File: src/rtl/cop0_info.sv
// Shared CP0 types for the exception scheduler: CP0 register layouts, scheduler
// state and request kinds, exception vector constants and the vector helper.
package cop0_info;

    typedef enum logic [1:0] {
        ST_IDLE     = 2'd0,
        ST_FLUSH    = 2'd1,
        ST_COMMIT   = 2'd2,
        ST_REDIRECT = 2'd3
    } sched_state_e;

    typedef enum logic [1:0] {
        KIND_NONE = 2'd0,
        KIND_EXC  = 2'd1,
        KIND_ERET = 2'd2,
        KIND_INT  = 2'd3
    } exc_kind_e;

    localparam logic [4:0]  EXC_INT      = 5'd0;
    localparam logic [31:0] VEC_BEV_BASE = 32'hBFC0_0200;
    localparam logic [31:0] VEC_OFS_GEN  = 32'h0000_0180;
    localparam logic [31:0] VEC_OFS_INT  = 32'h0000_0200;

    typedef struct packed {
        logic [3:0] cu;
        logic [4:0] rsv_27_23;
        logic       bev;
        logic [5:0] rsv_21_16;
        logic [7:0] im;
        logic [4:0] rsv_7_3;
        logic       erl;
        logic       exl;
        logic       ie;
    } status_t;

    typedef struct packed {
        logic       bd;
        logic       ti;
        logic [1:0] ce;
        logic [3:0] rsv_27_24;
        logic       iv;
        logic [6:0] rsv_22_16;
        logic [7:0] ip;
        logic       rsv_7;
        logic [4:0] exc_code;
        logic [1:0] rsv_1_0;
    } cause_t;

    typedef struct packed {
        logic        one;
        logic        zero;
        logic [17:0] base;
        logic [1:0]  rsv_11_10;
        logic [9:0]  cpunum;
    } ebase_t;

    // Interrupts only use the dedicated 0x200 offset when Cause.IV is set.
    function automatic logic [31:0] exc_vector(input logic        bev,
                                               input logic        iv,
                                               input logic [19:0] ebase_hi,
                                               input logic        is_int);
        logic [31:0] base;
        base = bev ? VEC_BEV_BASE : {ebase_hi, 12'h000};
        return base + ((is_int && iv) ? VEC_OFS_INT : VEC_OFS_GEN);
    endfunction

endpackage

File: src/rtl/cop0_timer.sv
// CP0 Count/Compare timer: Count advances once every COUNT_DIV clocks and
// Cause.TI is raised when an increment lands on Compare.
module cop0_timer #(
    parameter int COUNT_DIV = 2
) (
    input  logic        clk,
    input  logic        rst_n,
    input  logic        count_we,
    input  logic [31:0] count_wdata,
    input  logic        compare_we,
    input  logic [31:0] compare_wdata,
    output logic [31:0] count_o,
    output logic [31:0] compare_o,
    output logic        ti_o
);

    localparam int DW = (COUNT_DIV > 1) ? $clog2(COUNT_DIV) : 1;
    localparam logic [DW-1:0] DIV_LAST = DW'(COUNT_DIV - 1);

    logic [DW-1:0] div_q;
    logic [31:0]   count_q;
    logic [31:0]   compare_q;
    logic [31:0]   count_inc;
    logic          ti_q;
    logic          tick;

    assign tick      = (div_q == DIV_LAST);
    assign count_inc = count_q + 32'd1;

    always_ff @(posedge clk or negedge rst_n) begin
        if (!rst_n) begin
            div_q     <= '0;
            count_q   <= '0;
            compare_q <= '0;
            ti_q      <= 1'b0;
        end else begin
            div_q <= tick ? '0 : div_q + 1'b1;
            // A software write to Count replaces the increment in that cycle.
            if (count_we) begin
                count_q <= count_wdata;
            end else if (tick) begin
                count_q <= count_inc;
            end
            if (compare_we) begin
                compare_q <= compare_wdata;
            end
            if (compare_we) begin
                ti_q <= 1'b0;
            end else if (tick && !count_we && (count_inc == compare_q)) begin
                ti_q <= 1'b1;
            end
        end
    end

    assign count_o   = count_q;
    assign compare_o = compare_q;
    assign ti_o      = ti_q;

endmodule

File: src/rtl/cop0_exc_sched.sv
// MIPS CP0 exception/ERET scheduler: arbitrate, flush, commit, redirect.
// Define COP0_TIMER_EN to build in the Count/Compare timer (cop0_timer).
module cop0_exc_sched #(
    parameter int COUNT_DIV  = 2,
    parameter int NUM_HW_INT = 6
) (
    input  logic                  clk,
    input  logic                  rst_n,
    input  logic                  exc_valid,
    input  logic [4:0]            exc_code,
    input  logic [31:0]           exc_epc,
    input  logic                  exc_in_bd,
    input  logic                  exc_load_addr,
    input  logic [31:0]           exc_badvaddr,
    output logic                  exc_ack,
    input  logic                  eret_valid,
    input  logic [31:0]           int_epc,
    input  logic [NUM_HW_INT-1:0] hw_int,
    input  logic [31:0]           status_i,
    input  logic [31:0]           cause_i,
    input  logic [31:0]           ebase_i,
    input  logic [31:0]           epc_i,
    input  logic [31:0]           errorepc_i,
    output logic                  flush,
    output logic                  cm_valid,
    output logic                  cm_kind,
    output logic [4:0]            cm_exc_code,
    output logic                  cm_in_bd,
    output logic                  cm_epc_we,
    output logic [31:0]           cm_epc,
    output logic                  cm_bva_we,
    output logic [31:0]           cm_badvaddr,
    output logic                  cm_clr_erl,
    output logic                  redirect_valid,
    input  logic                  redirect_ready,
    output logic [31:0]           redirect_pc,
    output logic [7:0]            ip_o,
    input  logic                  count_we,
    input  logic [31:0]           count_wdata,
    input  logic                  compare_we,
    input  logic [31:0]           compare_wdata,
    output logic [31:0]           count_o,
    output logic [31:0]           compare_o,
    output logic                  ti_o,
    output logic [1:0]            dbg_state
);

    import cop0_info::*;

    // Handshakes: exc_valid/eret_valid are held by the pipeline until exc_ack,
    // which pulses only in the IDLE cycle that latches the request; redirect_valid
    // and redirect_pc hold steady until the cycle redirect_ready is also high.

    status_t             st;
    cause_t              ca;
    ebase_t              eb;
    sched_state_e        state_q;
    sched_state_e        state_d;
    exc_kind_e           win_kind;
    exc_kind_e           kind_q;
    logic                accept;
    logic                int_pending;
    logic                ti;
    logic                commit;
    logic [NUM_HW_INT+5:0] hw_pad;
    logic [5:0]          hw6;
    logic                unused_cfg;

    logic [4:0]          code_q;
    logic [31:0]         epc_q;
    logic [31:0]         bva_q;
    logic [31:0]         pc_q;
    logic                bd_q;
    logic                epc_we_q;
    logic                bva_we_q;
    logic                clr_erl_q;

    assign st = status_t'(status_i);
    assign ca = cause_t'(cause_i);
    assign eb = ebase_t'(ebase_i);

    // Lines beyond NUM_HW_INT read as 0 so IP[7:2] is always six bits wide.
    assign hw_pad = {6'b000000, hw_int};
    assign hw6    = hw_pad[5:0];
    assign ip_o   = {hw6[5] | ti, hw6[4:0], ca.ip[1:0]};

    assign int_pending = st.ie && !st.exl && !st.erl && ((ip_o & st.im) != 8'h00);

    always_comb begin
        win_kind = KIND_NONE;
        if (exc_valid) begin
            win_kind = KIND_EXC;
        end else if (eret_valid) begin
            win_kind = KIND_ERET;
        end else if (int_pending) begin
            win_kind = KIND_INT;
        end
    end

    assign accept = (state_q == ST_IDLE) && (win_kind != KIND_NONE);

    always_ff @(posedge clk or negedge rst_n) begin
        if (!rst_n) begin
            state_q <= ST_IDLE;
        end else begin
            state_q <= state_d;
        end
    end

    always_comb begin
        state_d        = state_q;
        exc_ack        = 1'b0;
        flush          = 1'b0;
        cm_valid       = 1'b0;
        redirect_valid = 1'b0;
        case (state_q)
            ST_IDLE: begin
                if (accept) begin
                    state_d = ST_FLUSH;
                    exc_ack = (win_kind == KIND_EXC) || (win_kind == KIND_ERET);
                end
            end
            ST_FLUSH: begin
                flush   = 1'b1;
                state_d = ST_COMMIT;
            end
            ST_COMMIT: begin
                cm_valid = 1'b1;
                state_d  = ST_REDIRECT;
            end
            ST_REDIRECT: begin
                redirect_valid = 1'b1;
                if (redirect_ready) begin
                    state_d = ST_IDLE;
                end
            end
            default: state_d = ST_IDLE;
        endcase
    end

    // Everything the commit and redirect need is captured at acceptance, so
    // later changes to Status/EPC/request inputs cannot disturb the sequence.
    always_ff @(posedge clk or negedge rst_n) begin
        if (!rst_n) begin
            kind_q    <= KIND_NONE;
            code_q    <= '0;
            epc_q     <= '0;
            bva_q     <= '0;
            pc_q      <= '0;
            bd_q      <= 1'b0;
            epc_we_q  <= 1'b0;
            bva_we_q  <= 1'b0;
            clr_erl_q <= 1'b0;
        end else if (accept) begin
            kind_q    <= win_kind;
            code_q    <= (win_kind == KIND_EXC) ? exc_code : EXC_INT;
            bva_q     <= exc_badvaddr;
            bd_q      <= (win_kind == KIND_EXC) && exc_in_bd;
            epc_we_q  <= (win_kind != KIND_ERET) && !st.exl;
            bva_we_q  <= (win_kind == KIND_EXC) && exc_load_addr;
            clr_erl_q <= (win_kind == KIND_ERET) && st.erl;
            case (win_kind)
                KIND_EXC:  epc_q <= exc_epc;
                KIND_INT:  epc_q <= int_epc;
                default:   epc_q <= 32'd0;
            endcase
            if (win_kind == KIND_ERET) begin
                pc_q <= st.erl ? errorepc_i : epc_i;
            end else begin
                pc_q <= exc_vector(st.bev, ca.iv, {eb.one, eb.zero, eb.base},
                                   win_kind == KIND_INT);
            end
        end
    end

    assign commit      = (state_q == ST_COMMIT);
    assign cm_kind     = commit && (kind_q == KIND_ERET);
    assign cm_exc_code = commit ? code_q : 5'd0;
    assign cm_in_bd    = commit && bd_q;
    assign cm_epc_we   = commit && epc_we_q;
    assign cm_epc      = commit ? epc_q : 32'd0;
    assign cm_bva_we   = commit && bva_we_q;
    assign cm_badvaddr = commit ? bva_q : 32'd0;
    assign cm_clr_erl  = commit && clr_erl_q;
    assign redirect_pc = redirect_valid ? pc_q : 32'd0;
    assign dbg_state   = state_q;

`ifdef COP0_TIMER_EN
    cop0_timer #(
        .COUNT_DIV(COUNT_DIV)
    ) u_timer (
        .clk          (clk),
        .rst_n        (rst_n),
        .count_we     (count_we),
        .count_wdata  (count_wdata),
        .compare_we   (compare_we),
        .compare_wdata(compare_wdata),
        .count_o      (count_o),
        .compare_o    (compare_o),
        .ti_o         (ti)
    );
    assign unused_cfg = ^{status_i, cause_i, ebase_i[11:0], hw_pad};
`else
    assign count_o   = 32'd0;
    assign compare_o = 32'd0;
    assign ti        = 1'b0;
    assign unused_cfg = ^{status_i, cause_i, ebase_i[11:0], hw_pad, count_we,
                          count_wdata, compare_we, compare_wdata, COUNT_DIV[0]};
`endif

    assign ti_o = ti;

endmodule
File: config.mk
export PLATFORM = asap7
export DESIGN_NAME = cop0_exc_sched
export DESIGN_NICKNAME = d
export VERILOG_FILES = /design/src/rtl/cop0_info.sv /design/src/rtl/cop0_timer.sv /design/src/rtl/cop0_exc_sched.sv
export SDC_FILE = /design/constraint.sdc
export NUM_CORES = 1
export LEC_CHECK = 0
export BUFFER_PORTS_ARGS = -buffer_cell BUFx2_ASAP7_75t_R
export CAP_MARGIN = 0
export CORE_AREA = 0.5 0.5 17.7 17.9
export CORNER = BC
export CTS_CLUSTER_DIAMETER = 25
export CTS_CLUSTER_SIZE = 10
export DETAILED_ROUTE_END_ITERATION = 10
export DIE_AREA = 0 0 18.2 18.4
export HOLD_SLACK_MARGIN = 3.0
export PLACE_DENSITY = 0.63
export SYNTH_ARGS = -nofsm -noshare
export SYNTH_HDL_FRONTEND = slang
export SYNTH_HIERARCHICAL = 1
export SYNTH_MINIMUM_KEEP_SIZE = 0
export SYNTH_SLANG_ARGS = --single-unit
File: constraint.sdc
# times in ps, capacitances in fF
create_clock -name clk -period 430 [get_ports clk]
set_input_delay 86 -clock clk [delete_from_list [all_inputs] [get_ports clk]]
set_output_delay 86 -clock clk [all_outputs]
set_load 3 [all_outputs]
==> metrics.txt, run 1 <==
# TYPE chip_impl_metric gauge
chip_impl_metric{name="drc_markers",unit=""} 0
chip_impl_metric{name="multi_input_comb_area",unit="µm²"} 43.1
chip_impl_metric{name="die_area",unit="µm²"} 335
chip_impl_metric{name="cts_max_path_buffers",unit=""} 2
chip_impl_info{name="rsz0062_at_grt",value="no"} 1
chip_impl_metric{name="ff2ff_path_depth",unit=""} 6
chip_impl_metric{name="chipWidth",unit="µm"} 18.2
chip_impl_metric{name="worst-path-buf-inv",unit=""} 3
chip_impl_metric{name="first_iter_violations",unit=""} 212
chip_impl_metric{name="antennaDiodeCount",unit=""} 0
chip_impl_metric{name="layout.cells.non_filler",unit=""} 1280
chip_impl_info{name="outcome",value="finished clean"} 1
chip_impl_metric{name="design.final.nets",unit=""} 1487
chip_impl_metric{name="grtUsageTotal",unit="%"} 9.06
chip_impl_metric{name="path_clk_slew",unit="ps"} 25
chip_impl_metric{name="cts_num_sinks",unit=""} 109
chip_impl_metric{name="synthesis.area_per_instance",unit="µm²"} 0.130
chip_impl_metric{name="netlist_instances",unit=""} 755
chip_impl_metric{name="vdd_ir_drop_max",unit="V"} 0.00456
chip_impl_metric{name="floorplan.io_pins",unit=""} 525
chip_impl_metric{name="antenna_violating_nets_post_route",unit=""} 0
chip_impl_metric{name="timing.clock.skew",unit="ps"} 3.15
chip_impl_metric{name="synth_warnings",unit=""} 32
chip_impl_metric{name="area_delta_synth_final",unit="%"} 29.2
chip_impl_metric{name="numCtsBuffers",unit=""} 9
chip_impl_info{name="setup.worst_path.start",value="dbg_state[1]$_DFFE_PN0P_"} 1
chip_impl_metric{name="place.gp.congestion",unit=""} 0.567
chip_impl_info{name="critical_register_to_register_path_startpoint",value="dbg_state[1]$_DFFE_PN0P_"} 1
chip_impl_metric{name="worst_skew_pair.late_latency",unit="ps"} 50
chip_impl_metric{name="leakagePower",unit="µW"} 0.0600
chip_impl_metric{name="buffer_ports.inserted",unit=""} 332
chip_impl_metric{name="max_clock_freq",unit="MHz"} 2910
chip_impl_info{name="synth_comb_area_leader",value="compound AO/OA/AOI/OAI gates"} 1
chip_impl_metric{name="critical_path_depth",unit=""} 5
chip_impl_info{name="tritoncts_clock_tree",value="done"} 1
chip_impl_info{name="hold_startpoint",value="clr_erl_q$_DFFE_PN0P_"} 1
chip_impl_metric{name="placed_instance_count",unit=""} 1264
chip_impl_metric{name="drt-m2-wl",unit="µm"} 985
chip_impl_metric{name="m4_wire_len",unit="µm"} 394
chip_impl_metric{name="finalWorstPathRequiredPeriod",unit="ps"} 344
chip_impl_metric{name="floorplan.initialDensity",unit="%"} 33.2
chip_impl_metric{name="dr_total_vias",unit=""} 8316
chip_impl_metric{name="worstPathMaxFanout",unit=""} 32
chip_impl_metric{name="drtPass1Iterations",unit=""} 4
chip_impl_metric{name="period_utilisation_layout",unit="%"} 80.0
chip_impl_metric{name="worstMarginPinSlew",unit="ps"} 226
chip_impl_metric{name="slew_headroom",unit="%"} 29.4
chip_impl_metric{name="post_synth_and_or_nand_nor_area_fraction",unit="%"} 19.8
chip_impl_metric{name="wl_m3",unit="µm"} 1090
chip_impl_metric{name="power_per_cell_area",unit="nW/µm²"} 18200
chip_impl_metric{name="fillerInstances",unit=""} 1597
chip_impl_metric{name="mappedNetlistArea",unit="µm²"} 98.2
chip_impl_info{name="cp-end-kind",value="output pin"} 1
chip_impl_metric{name="synth.ff_latch_count",unit=""} 109
chip_impl_metric{name="sequential_share_of_the_synthesized_area",unit="%"} 42.1
chip_impl_metric{name="core",unit="µm²"} 296
chip_impl_metric{name="maxCapViolCount",unit=""} 0
chip_impl_metric{name="synth-compound-area-share",unit="%"} 24.2
chip_impl_metric{name="drive_above_1_share",unit="%"} 42.2
chip_impl_metric{name="synth_fa_ha_area_share",unit="%"} 0
chip_impl_metric{name="grt_remaining_overflow",unit=""} 0
chip_impl_metric{name="worst-endpoint-arrival",unit="ps"} 258
chip_impl_info{name="clockRootBuffer",value="BUFx4_ASAP7_75t_R"} 1
chip_impl_metric{name="final-setup-viol-count",unit=""} 0
chip_impl_info{name="timing.critical_path.from_type",value="register"} 1
chip_impl_metric{name="hpwl",unit="µm"} 1910
chip_impl_metric{name="die_h",unit="µm"} 18.4
chip_impl_metric{name="regArea",unit="µm²"} 41.3
chip_impl_metric{name="grt_first_pass_wirelength",unit="µm"} 3890
chip_impl_info{name="critical_path_class",value="register to output pin"} 1
chip_impl_info{name="crit_chain",value="INVx1 > NAND2x1 > BUFx3 > NOR2x1 > BUFx2"} 1
chip_impl_metric{name="core.rowCount",unit=""} 64
chip_impl_metric{name="pin_count_of_the_biggest_net_entering_global_routing",unit=""} 57
chip_impl_metric{name="postRouteWirelength",unit="µm"} 2600
chip_impl_metric{name="critical-path-max-stage-delay",unit="ps"} 65
chip_impl_metric{name="routed_wire_length_per_instance",unit="µm"} 2.03
chip_impl_metric{name="cts_hold_repair.buffers",unit=""} 0
chip_impl_metric{name="post-route-util",unit="%"} 42.9
chip_impl_info{name="cp_slowest_cell",value="DFFASRHQNx1_ASAP7_75t_R"} 1
chip_impl_metric{name="cts_setup_buffers",unit=""} 0
chip_impl_metric{name="crit_required",unit="ps"} 344
chip_impl_metric{name="post_cts.resized_instances",unit=""} 0
chip_impl_metric{name="final_hold_viol_count",unit=""} 0
chip_impl_metric{name="total_negative_slack",unit="ps"} 0
chip_impl_metric{name="hold_path_depth",unit=""} 1
chip_impl_metric{name="grt_pass1_vias",unit=""} 7773
chip_impl_metric{name="ys_types",unit=""} 28
chip_impl_metric{name="report.final.slew_viol_count",unit=""} 0
chip_impl_info{name="cpLargestDelayFamily",value="buffers and inverters"} 1
chip_impl_info{name="hold_path_class",value="register to register"} 1
chip_impl_metric{name="yosys.area_share.xor_xnor",unit="%"} 0
chip_impl_metric{name="h-tree-depth",unit=""} 3
chip_impl_metric{name="avgViaCountPerCell",unit=""} 6.50
Yosys cell counts:
cell / instances / area (µm²)
AND2x2_ASAP7_75t_R: 34 / 2.97
AND3x1_ASAP7_75t_R: 51 / 4.46
AND4x1_ASAP7_75t_R: 1 / 0.102
AND5x1_ASAP7_75t_R: 1 / 0.117
AO21x1_ASAP7_75t_R: 41 / 3.59
AO221x1_ASAP7_75t_R: 33 / 4.81
AO22x1_ASAP7_75t_R: 4 / 0.525
AO32x1_ASAP7_75t_R: 7 / 0.816
AOI21x1_ASAP7_75t_R: 26 / 3.03
AOI22x1_ASAP7_75t_R: 5 / 0.729
BUFx2_ASAP7_75t_R: 120 / 8.75
BUFx3_ASAP7_75t_R: 8 / 0.700
BUFx6f_ASAP7_75t_R: 5 / 0.729
DFFASRHQNx1_ASAP7_75t_R: 109 / 41.3
INVx1_ASAP7_75t_R: 79 / 3.46
NAND2x1_ASAP7_75t_R: 37 / 3.24
NAND2x2_ASAP7_75t_R: 1 / 0.146
NOR2x1_ASAP7_75t_R: 67 / 5.86
OA211x2_ASAP7_75t_R: 21 / 2.45
OA21x2_ASAP7_75t_R: 68 / 6.94
OAI21x1_ASAP7_75t_R: 6 / 0.700
OAI22x1_ASAP7_75t_R: 1 / 0.146
OR2x2_ASAP7_75t_R: 4 / 0.350
OR3x1_ASAP7_75t_R: 22 / 1.92
OR4x1_ASAP7_75t_R: 1 / 0.102
OR5x1_ASAP7_75t_R: 1 / 0.117
TIEHIx1_ASAP7_75t_R: 1 / 0.0437
TIELOx1_ASAP7_75t_R: 1 / 0.0437
power breakdown:
part           internal [µW]  leakage (µW)  switching, µW
clock                   88.2       0.00146            138
sequential               678        0.0130            133
combinational            588        0.0456            677
logic make-up (layout without fill, tap and decap cells):
logic type | count (synthesis) | count (layout)
AND/OR/NAND/NOR | 220 | 220
AO/OA/AOI/OAI | 212 | 212
flip-flops | 109 | 109
other | 2 | 174
buffers and inverters | 212 | 437
layout make-up:
type                       instances  share of cell area, %
multi-input combinational        432                   34.0
sequential                       109                   32.6
timing repair buffer             342                   20.0
tie                              174                   6.00
tap                              128                   2.94
inverter                          79                   2.73
clock buffer                      12                   1.10
clock inverter                     4                  0.667
through the flow:
step / area (µm²) / power [µW] / hold WS [ps] / setup slack (ps)
floorplan: 106 / 1790 / 38.1 / 190
global placement: 125 / 2090 / 39.3 / 91.1
detailed placement: 125 / 2090 / 39.7 / 90.8
CTS: 127 / 2320 / 40.3 / 84.8
global route: 127 / 2390 / 40.9 / 70.3
finish: 127 / 2300 / 40.0 / 85.9
registers in the layout, indices dropped and copies added (netlist names):
signal,count
bva_q,32
epc_q,32
pc_q,32
code_q,5
dbg_state,2
kind_q,2
bd_q,1
bva_we_q,1
clr_erl_q,1
epc_we_q,1
layout by cell type, fill, tap and decap left out, types with 7 or more instances in the layout:
cell type / netlist / layout
AND2x2_ASAP7_75t_R: 34 / 34
AND3x1_ASAP7_75t_R: 51 / 51
AO21x1_ASAP7_75t_R: 41 / 41
AO221x1_ASAP7_75t_R: 33 / 33
AO32x1_ASAP7_75t_R: 7 / 7
AOI21x1_ASAP7_75t_R: 26 / 26
BUFx2_ASAP7_75t_R: 120 / 333
BUFx4_ASAP7_75t_R: 0 / 9
DFFASRHQNx1_ASAP7_75t_R: 109 / 109
INVx1_ASAP7_75t_R: 79 / 79
NAND2x1_ASAP7_75t_R: 37 / 37
NOR2x1_ASAP7_75t_R: 67 / 67
OA211x2_ASAP7_75t_R: 21 / 21
OA21x2_ASAP7_75t_R: 68 / 68
OR3x1_ASAP7_75t_R: 22 / 22
TIEHIx1_ASAP7_75t_R: 1 / 109
TIELOx1_ASAP7_75t_R: 1 / 65
per-layer routing:
layer  global-route usage (%)  up-vias  part of all wire, %
M1                          -     3070                    -
M2                       21.4     4313                   38
M3                       15.9      730                   42
M4                       4.92      203                   15
M5                       2.78        0                  5.0
M6                          0        0                    0
M7                          0        -                    0
final timing paths:
check / end / slack, ps
hold / removal: clr_erl_q$_DFFE_PN0P_ / 40
min in group asynchronous: pc_q[16]$_DFFE_PN0P_ / 43
hold reg to reg: clr_erl_q$_DFFE_PN0P_ / 40
setup / recovery: cm_badvaddr[19] / 86
setup reg to reg: bva_q[3]$_DFFE_PN0P_ / 143
max in group asynchronous: bva_q[5]$_DFFE_PN0P_ / 286
Power figures use the tool's default switching activity.
==> inputs of run 2 (changes only) <==
--- a/config.mk
+++ b/config.mk
@@ -7,14 +7,14 @@
 export LEC_CHECK = 0
 export BUFFER_PORTS_ARGS = -buffer_cell BUFx2_ASAP7_75t_R
 export CAP_MARGIN = 0
-export CORE_AREA = 0.5 0.5 17.7 17.9
+export CORE_AREA = 0.5 0.5 17.8 18
 export CORNER = BC
 export CTS_CLUSTER_DIAMETER = 25
 export CTS_CLUSTER_SIZE = 10
 export DETAILED_ROUTE_END_ITERATION = 10
-export DIE_AREA = 0 0 18.2 18.4
+export DIE_AREA = 0 0 18.3 18.5
 export HOLD_SLACK_MARGIN = 3.0
-export PLACE_DENSITY = 0.63
+export PLACE_DENSITY = 0.65
 export SYNTH_ARGS = -nofsm -noshare
 export SYNTH_HDL_FRONTEND = slang
 export SYNTH_HIERARCHICAL = 1
==> constraint.sdc (replaced) <==
# times in ps, capacitances in fF
create_clock -name clk -period 316 [get_ports clk]
set_input_delay 63.2 -clock clk [delete_from_list [all_inputs] [get_ports clk]]
set_output_delay 63.2 -clock clk [all_outputs]
set_load 3 [all_outputs]
==> run 2 against run 1 <==
Compared with the run above:
- first-iteration DRC count is 29% higher
- highest routed layer unchanged
- final cell count is 0.94% higher
- utilization barely moved
- non-clock buffer count up 12
- clock-buffer cell count unchanged
==> metrics.txt, run 2 (synthesized netlist as in run 1, its figures left out) <==
# TYPE chip_impl_metric gauge
chip_impl_info{name="final_cell_mix",value="BUFx2_ASAP7_75t_R (332), DFFASRHQNx1_ASAP7_75t_R (109), TIEHIx1_ASAP7_75t_R (109)"} 1
chip_impl_info{name="cp_slowest_cell",value="DFFASRHQNx1_ASAP7_75t_R"} 1
chip_impl_info{name="crit_chain",value="INVx1 > BUFx3 > AND3x1 > BUFx2"} 1
chip_impl_metric{name="regArea",unit="µm²"} 41.3
chip_impl_info{name="critical_register_to_register_path_startpoint",value="dbg_state[1]$_DFFE_PN0P_"} 1
chip_impl_metric{name="worstPathMaxFanout",unit=""} 40
chip_impl_metric{name="critical-path-max-stage-delay",unit="ps"} 65
chip_impl_metric{name="final_hold_viol_count",unit=""} 0
chip_impl_metric{name="grt_remaining_overflow",unit=""} 0
chip_impl_metric{name="design.final.nets",unit=""} 1499
chip_impl_metric{name="use_m4",unit="%"} 4.30
chip_impl_metric{name="dr_total_vias",unit=""} 8213
chip_impl_metric{name="grtUsageTotal",unit="%"} 9.01
chip_impl_metric{name="drc_markers",unit=""} 0
chip_impl_info{name="timing.critical_path.from_type",value="register"} 1
chip_impl_metric{name="core.rowCount",unit=""} 64
chip_impl_metric{name="slew_headroom",unit="%"} 44.8
chip_impl_info{name="setup.worst_path.start",value="dbg_state[1]$_DFFE_PN0P_"} 1
chip_impl_metric{name="numCtsBuffers",unit=""} 9
chip_impl_metric{name="max_clock_freq",unit="MHz"} 3290
chip_impl_metric{name="timing.clock.skew",unit="ps"} 3.67
chip_impl_metric{name="area_delta_synth_final",unit="%"} 30.0
chip_impl_metric{name="fillerInstances",unit=""} 1627
chip_impl_metric{name="first_iter_violations",unit=""} 273
chip_impl_metric{name="layout.cells.non_filler",unit=""} 1292
chip_impl_metric{name="path_clk_slew",unit="ps"} 26
chip_impl_info{name="cp-end-kind",value="output pin"} 1
chip_impl_metric{name="worst_skew_pair.late_latency",unit="ps"} 50
chip_impl_metric{name="antenna_violating_nets_post_route",unit=""} 0
chip_impl_metric{name="postRouteWirelength",unit="µm"} 2550
chip_impl_metric{name="maxCapViolCount",unit=""} 0
chip_impl_metric{name="die_h",unit="µm"} 18.5
chip_impl_info{name="clockRootBuffer",value="BUFx4_ASAP7_75t_R"} 1
chip_impl_info{name="critical_path.endpoint",value="cm_exc_code[3]"} 1
chip_impl_metric{name="chipWidth",unit="µm"} 18.3
chip_impl_info{name="outcome",value="finished clean"} 1
chip_impl_metric{name="grt_first_pass_wirelength",unit="µm"} 3950
chip_impl_info{name="grt-busiest-layer",value="M2"} 1
chip_impl_metric{name="routed_wire_length_per_instance",unit="µm"} 1.98
chip_impl_metric{name="finalWorstPathRequiredPeriod",unit="ps"} 304
chip_impl_metric{name="cts_hold_repair.buffers",unit=""} 0
chip_impl_metric{name="cts_max_path_buffers",unit=""} 2
chip_impl_metric{name="report.final.slew_viol_count",unit=""} 0
chip_impl_metric{name="vdd_ir_drop_max",unit="V"} 0.00477
chip_impl_info{name="hold_path_class",value="primary input to register"} 1
chip_impl_metric{name="reg2reg_slack",unit="ps"} 69
chip_impl_metric{name="antennaDiodeCount",unit=""} 0
chip_impl_metric{name="m2_usage",unit="%"} 21.5
chip_impl_metric{name="final-setup-viol-count",unit=""} 0
chip_impl_metric{name="buffer_ports.inserted",unit=""} 332
chip_impl_metric{name="drive_above_1_share",unit="%"} 42.8
chip_impl_metric{name="worst-endpoint-arrival",unit="ps"} 241
chip_impl_info{name="layout.cells.most_common",value="BUFx2_ASAP7_75t_R"} 1
chip_impl_metric{name="leakagePower",unit="µW"} 0.0613
chip_impl_metric{name="placed_instance_count",unit=""} 1276
chip_impl_metric{name="multi_input_comb_area",unit="µm²"} 43.1
chip_impl_info{name="rsz0062_at_grt",value="no"} 1
chip_impl_metric{name="die_area",unit="µm²"} 339
chip_impl_info{name="critical_path.reg2reg.endpoint",value="epc_q[3]$_DFFE_PN0P_"} 1
chip_impl_metric{name="grt_pass1_vias",unit=""} 7906
chip_impl_metric{name="pin_count_of_the_biggest_net_entering_global_routing",unit=""} 42
chip_impl_info{name="reg.largest.list",value="bva_q: 32 flops, epc_q: 32 flops, pc_q: 32 flops"} 1
chip_impl_metric{name="power_per_cell_area",unit="nW/µm²"} 24600
chip_impl_metric{name="core",unit="µm²"} 298
chip_impl_info{name="tritoncts_clock_tree",value="done"} 1
chip_impl_metric{name="post_cts.resized_instances",unit=""} 0
chip_impl_metric{name="avgViaCountPerCell",unit=""} 6.36
chip_impl_metric{name="place.gp.congestion",unit=""} 0.579
chip_impl_metric{name="hpwl",unit="µm"} 1960
chip_impl_metric{name="ff2ff_path_depth",unit=""} 6
chip_impl_metric{name="h-tree-depth",unit=""} 3
chip_impl_metric{name="worstMarginPinSlew",unit="ps"} 177
chip_impl_metric{name="drtPass1Iterations",unit=""} 4
chip_impl_metric{name="total_negative_slack",unit="ps"} 0
chip_impl_metric{name="cts_num_sinks",unit=""} 109
chip_impl_metric{name="floorplan.io_pins",unit=""} 525
chip_impl_metric{name="crit_required",unit="ps"} 253
chip_impl_metric{name="use_m3",unit="%"} 15.7
chip_impl_metric{name="cts_setup_buffers",unit=""} 0
chip_impl_info{name="critical_path_class",value="register to output pin"} 1
chip_impl_metric{name="floorplan.initialDensity",unit="%"} 33.0
chip_impl_metric{name="period_utilisation_layout",unit="%"} 96.2
-- run 2: power by group --
group / switching (µW) / total (µW) / internal [µW]
sequential: 182 / 1100 / 923
combinational: 922 / 1720 / 799
clock: 184 / 320 / 136
-- run 2: through the flow --
stage	setup WS [ps]	power (µW)	hold slack [ps]	area, µm²	util (%)
after floorplan	98.6	2430	38.1	106	-
after global placement	60.4	2840	39.2	126	42.2
after detailed placement	59.2	2850	39.5	126	42.2
after CTS	15.3	3170	20.5	128	42.9
after global routing	3.80	3260	18.0	128	42.9
final	12.2	3150	22.3	128	42.9
-- run 2: critical path: cells and delay by family (launching register included) --
kind	cells	cell delay, ps
buf+inv	3	70
flops	1	65
simple gates	1	30
-- run 2: worst min-delay path by stage --
stage	end	start	cells past startpoint	slack, ps
final	bva_q[0]$_DFFE_PN0P_	exc_badvaddr[0]	2	22
after global placement	epc_we_q$_DFFE_PN0P_	epc_we_q$_DFFE_PN0P_	1	39
after detailed placement	epc_we_q$_DFFE_PN0P_	epc_we_q$_DFFE_PN0P_	1	39
after global routing	bva_q[0]$_DFFE_PN0P_	exc_badvaddr[0]	2	18
after floorplan	epc_we_q$_DFFE_PN0P_	epc_we_q$_DFFE_PN0P_	1	38
after CTS	bva_q[5]$_DFFE_PN0P_	exc_badvaddr[5]	2	21
-- run 2: layer usage --
| layer | vias up | wire length, µm |
|---|---|---|
| M1 | 3094 | - |
| M2 | 4200 | 998 |
| M4 | 202 | 339 |
| M7 | - | 0 |
| M5 | 0 | 143 |
| M3 | 717 | 1070 |
| M6 | 0 | 0 |
-- run 2: final cells by class --
type	instances	area share, %
Timing Repair Buffer	354	20.7
Multi-Input combinational cell	432	33.8
Tap cell	128	2.92
Clock inverter	4	0.320
Sequential cell	109	32.4
Tie cell	174	5.96
Clock buffer	12	1.22
Inverter	79	2.71
==> inputs of run 3 (changes only) <==
--- a/config.mk
+++ b/config.mk
@@ -7,14 +7,16 @@
 export LEC_CHECK = 0
 export BUFFER_PORTS_ARGS = -buffer_cell BUFx2_ASAP7_75t_R
 export CAP_MARGIN = 0
-export CORE_AREA = 0.5 0.5 17.8 18
+export CELL_PAD_IN_SITES_DETAIL_PLACEMENT = 0
+export CELL_PAD_IN_SITES_GLOBAL_PLACEMENT = 2
+export CORE_MARGIN = 0.5
+export CORE_UTILIZATION = 22
 export CORNER = BC
 export CTS_CLUSTER_DIAMETER = 25
 export CTS_CLUSTER_SIZE = 10
 export DETAILED_ROUTE_END_ITERATION = 10
-export DIE_AREA = 0 0 18.3 18.5
 export HOLD_SLACK_MARGIN = 3.0
-export PLACE_DENSITY = 0.65
+export PLACE_DENSITY = 0.75
 export SYNTH_ARGS = -nofsm -noshare
 export SYNTH_HDL_FRONTEND = slang
 export SYNTH_HIERARCHICAL = 1
==> run 3 against run 2 <==
Compared with the run above:
- combinational power about the same
- non-clock buffer count rose by 1
- worst hold slack worse by 9.0 ps
- sequential cell count is the same
- routed wire length grew 12%
- clock skew barely moved
- critical path type unchanged
==> metrics.txt, run 3 (synthesized netlist as in run 1, its figures left out) <==
# TYPE chip_impl_metric gauge
chip_impl_metric{name="cts_hold_repair.buffers",unit=""} 0
chip_impl_metric{name="worst-endpoint-arrival",unit="ps"} 231
chip_impl_info{name="setup.worst_path.start",value="dbg_state[0]$_DFFE_PN0P_"} 1
chip_impl_info{name="critical_path_class",value="register to output pin"} 1
chip_impl_metric{name="buffer_ports.inserted",unit=""} 332
chip_impl_metric{name="drc_markers",unit=""} 0
chip_impl_metric{name="power_per_cell_area",unit="nW/µm²"} 24700
chip_impl_info{name="outcome",value="finished clean"} 1
chip_impl_metric{name="final-setup-viol-count",unit=""} 0
chip_impl_metric{name="power.sequential.fraction",unit="%"} 34.5
chip_impl_metric{name="maxCapViolCount",unit=""} 0
chip_impl_metric{name="chipWidth",unit="µm"} 22.1
chip_impl_metric{name="floorplan.initialDensity",unit="%"} 22.1
chip_impl_metric{name="p_switching",unit="µW"} 1290
chip_impl_metric{name="antennaDiodeCount",unit=""} 0
chip_impl_metric{name="timing.clock.skew",unit="ps"} 3.65
chip_impl_metric{name="antenna_violating_nets_post_route",unit=""} 0
chip_impl_info{name="hold_path_class",value="primary input to async pin"} 1
chip_impl_info{name="reg.largest.list",value="bva_q: 32 flops, epc_q: 32 flops, pc_q: 32 flops"} 1
chip_impl_metric{name="post-place-ws",unit="ps"} 55.2
chip_impl_metric{name="final_hold_viol_count",unit=""} 0
chip_impl_metric{name="postRouteWirelength",unit="µm"} 2850
chip_impl_metric{name="floorplan.io_pins",unit=""} 525
chip_impl_info{name="layout.cells.most_common",value="BUFx2_ASAP7_75t_R"} 1
chip_impl_metric{name="area_delta_synth_final",unit="%"} 31.1
chip_impl_metric{name="core.rowCount",unit=""} 78
chip_impl_info{name="final_cell_mix",value="BUFx2_ASAP7_75t_R (332), DFFASRHQNx1_ASAP7_75t_R (109), TIEHIx1_ASAP7_75t_R (109)"} 1
chip_impl_metric{name="worstMarginPinSlew",unit="ps"} 129
chip_impl_metric{name="cts_num_sinks",unit=""} 109
chip_impl_metric{name="report.final.slew_viol_count",unit=""} 0
chip_impl_metric{name="place.gp.congestion",unit=""} 0.552
chip_impl_metric{name="leakagePower",unit="µW"} 0.0616
chip_impl_metric{name="pin_count_of_the_biggest_net_entering_global_routing",unit=""} 43
chip_impl_metric{name="first_iter_violations",unit=""} 244
chip_impl_info{name="timing.critical_path.from_type",value="register"} 1
chip_impl_metric{name="max_clock_freq",unit="MHz"} 3390
chip_impl_info{name="clockRootBuffer",value="BUFx4_ASAP7_75t_R"} 1
chip_impl_metric{name="die_h",unit="µm"} 22.1
chip_impl_info{name="critical_register_to_register_path_startpoint",value="dbg_state[1]$_DFFE_PN0P_"} 1
chip_impl_metric{name="dr_total_vias",unit=""} 8250
chip_impl_metric{name="worstPathMaxFanout",unit=""} 17
chip_impl_metric{name="timing.final.ws_setup",unit="ps"} 21.3
chip_impl_metric{name="core",unit="µm²"} 444
chip_impl_metric{name="detailed_place.area",unit="µm²"} 126
chip_impl_metric{name="worst_skew_pair.late_latency",unit="ps"} 53
chip_impl_metric{name="cts_max_path_buffers",unit=""} 2
chip_impl_metric{name="placed_instance_count",unit=""} 1303
chip_impl_metric{name="hpwl",unit="µm"} 2150
chip_impl_metric{name="numCtsBuffers",unit=""} 9
chip_impl_metric{name="design.final.nets",unit=""} 1500
chip_impl_metric{name="finalWorstPathRequiredPeriod",unit="ps"} 295
chip_impl_metric{name="avgViaCountPerCell",unit=""} 6.25
chip_impl_metric{name="drtPass1Iterations",unit=""} 6
chip_impl_metric{name="slew_headroom",unit="%"} 59.7
chip_impl_metric{name="routed_wire_length_per_instance",unit="µm"} 2.16
chip_impl_metric{name="path_clk_slew",unit="ps"} 23
chip_impl_info{name="tritoncts_clock_tree",value="done"} 1
chip_impl_metric{name="power_frac_comb",unit="%"} 54.6
chip_impl_metric{name="drive_above_1_share",unit="%"} 42.8
chip_impl_metric{name="h-tree-depth",unit=""} 3
chip_impl_metric{name="layout.cells.non_filler",unit=""} 1321
chip_impl_metric{name="grt_remaining_overflow",unit=""} 0
chip_impl_metric{name="final_cell_area",unit="µm²"} 129
chip_impl_metric{name="grtUsageTotal",unit="%"} 6.86
chip_impl_metric{name="total_power",unit="µW"} 3180
chip_impl_metric{name="p_int",unit="µW"} 1900
chip_impl_metric{name="die_area",unit="µm²"} 489
chip_impl_metric{name="power.clock.fraction",unit="%"} 10.9
chip_impl_metric{name="period_utilisation_layout",unit="%"} 93.3
chip_impl_metric{name="power.share.switching",unit="%"} 40.4
chip_impl_metric{name="total_negative_slack",unit="ps"} 0
chip_impl_info{name="rsz0062_at_grt",value="no"} 1
chip_impl_metric{name="vdd_ir_drop_max",unit="V"} 0.00586
chip_impl_metric{name="crit_required",unit="ps"} 253
chip_impl_metric{name="grt_pass1_vias",unit=""} 7630
chip_impl_metric{name="grt_first_pass_wirelength",unit="µm"} 4140
chip_impl_info{name="cp-end-kind",value="output pin"} 1
run 3: cell count changes in the layout (fill, tap and decap cells not counted):
cell | previous run | this run
INVx5_ASAP7_75t_R | 4 | 0
BUFx3_ASAP7_75t_R | 17 | 19
BUFx12_ASAP7_75t_R | 2 | 3
BUFx8_ASAP7_75t_R | 1 | 2
INVx4_ASAP7_75t_R | 0 | 1
OR2x2_ASAP7_75t_R | 4 | 3
OR2x4_ASAP7_75t_R | 0 | 1
run 3: cell type report:
type / count / area [µm²]
flip-flops and latches: 109 / 41.3
multi-input cells: 432 / 43.2
clock inverters: 1 / 0.0875
clock buffers: 15 / 2.04
tie cells: 174 / 7.61
inverters: 79 / 3.46
repair buffers: 355 / 26.5
well taps: 156 / 4.55
fillers: 2173 / 315
run 3: critical path: stages (launching register included):
cell and delay (ps):
DFFASRHQNx1_ASAP7_75t_R 63, OR2x4_ASAP7_75t_R 48, BUFx6f_ASAP7_75t_R 27, NOR2x1_ASAP7_75t_R 11, BUFx2_ASAP7_75t_R 19
run 3: what timing repair did:
action / 4_1_cts / 5_1_grt
resized for setup: 0 / 1
setup endpoints to repair: 0 / 22
setup buffers: 0 / 2
run 3: final timing paths:
path | cells after the start | slack (ps) | to
max | 4 | 21 | redirect_pc[24]
min reg2reg | 1 | 40 | epc_we_q$_DFFE_PN0P_
min | 1 | 13 | pc_q[19]$_DFFE_PN0P_
max in group asynchronous | 2 | 227 | bva_q[3]$_DFFE_PN0P_
min in group clk | 2 | 21 | bva_q[26]$_DFFE_PN0P_
max reg2reg | 7 | 60 | bva_q[23]$_DFFE_PN0P_
run 3: power groups by stage:
stage / Combinational [µW] / Sequential, µW / Clock, µW
final: 1740 / 1100 / 346
after global routing: 1830 / 1120 / 371
after CTS: 1750 / 1110 / 356
after detailed placement: 1750 / 1120 / 0
after global placement: 1750 / 1120 / 0
after floorplan: 1340 / 1090 / 0
run 3: stage by stage:
stage	hold WS, ps	util (%)
CTS	15.8	29.0
global placement	39.2	28.5
detailed placement	39.5	28.5
global route	12.3	29.0
finish	13.3	29.0
floorplan	38.1	-
run 3: per-layer routing:
metal / vias up / wire [µm] / track usage [%]
M2: 4299 / 1110 / 15.5
M1: 3096 / - / -
M3: 637 / 1220 / 12.2
M7: - / 0 / 0
M4: 218 / 338 / 3.25
M6: 0 / 0 / 0
M5: 0 / 184 / 3.08
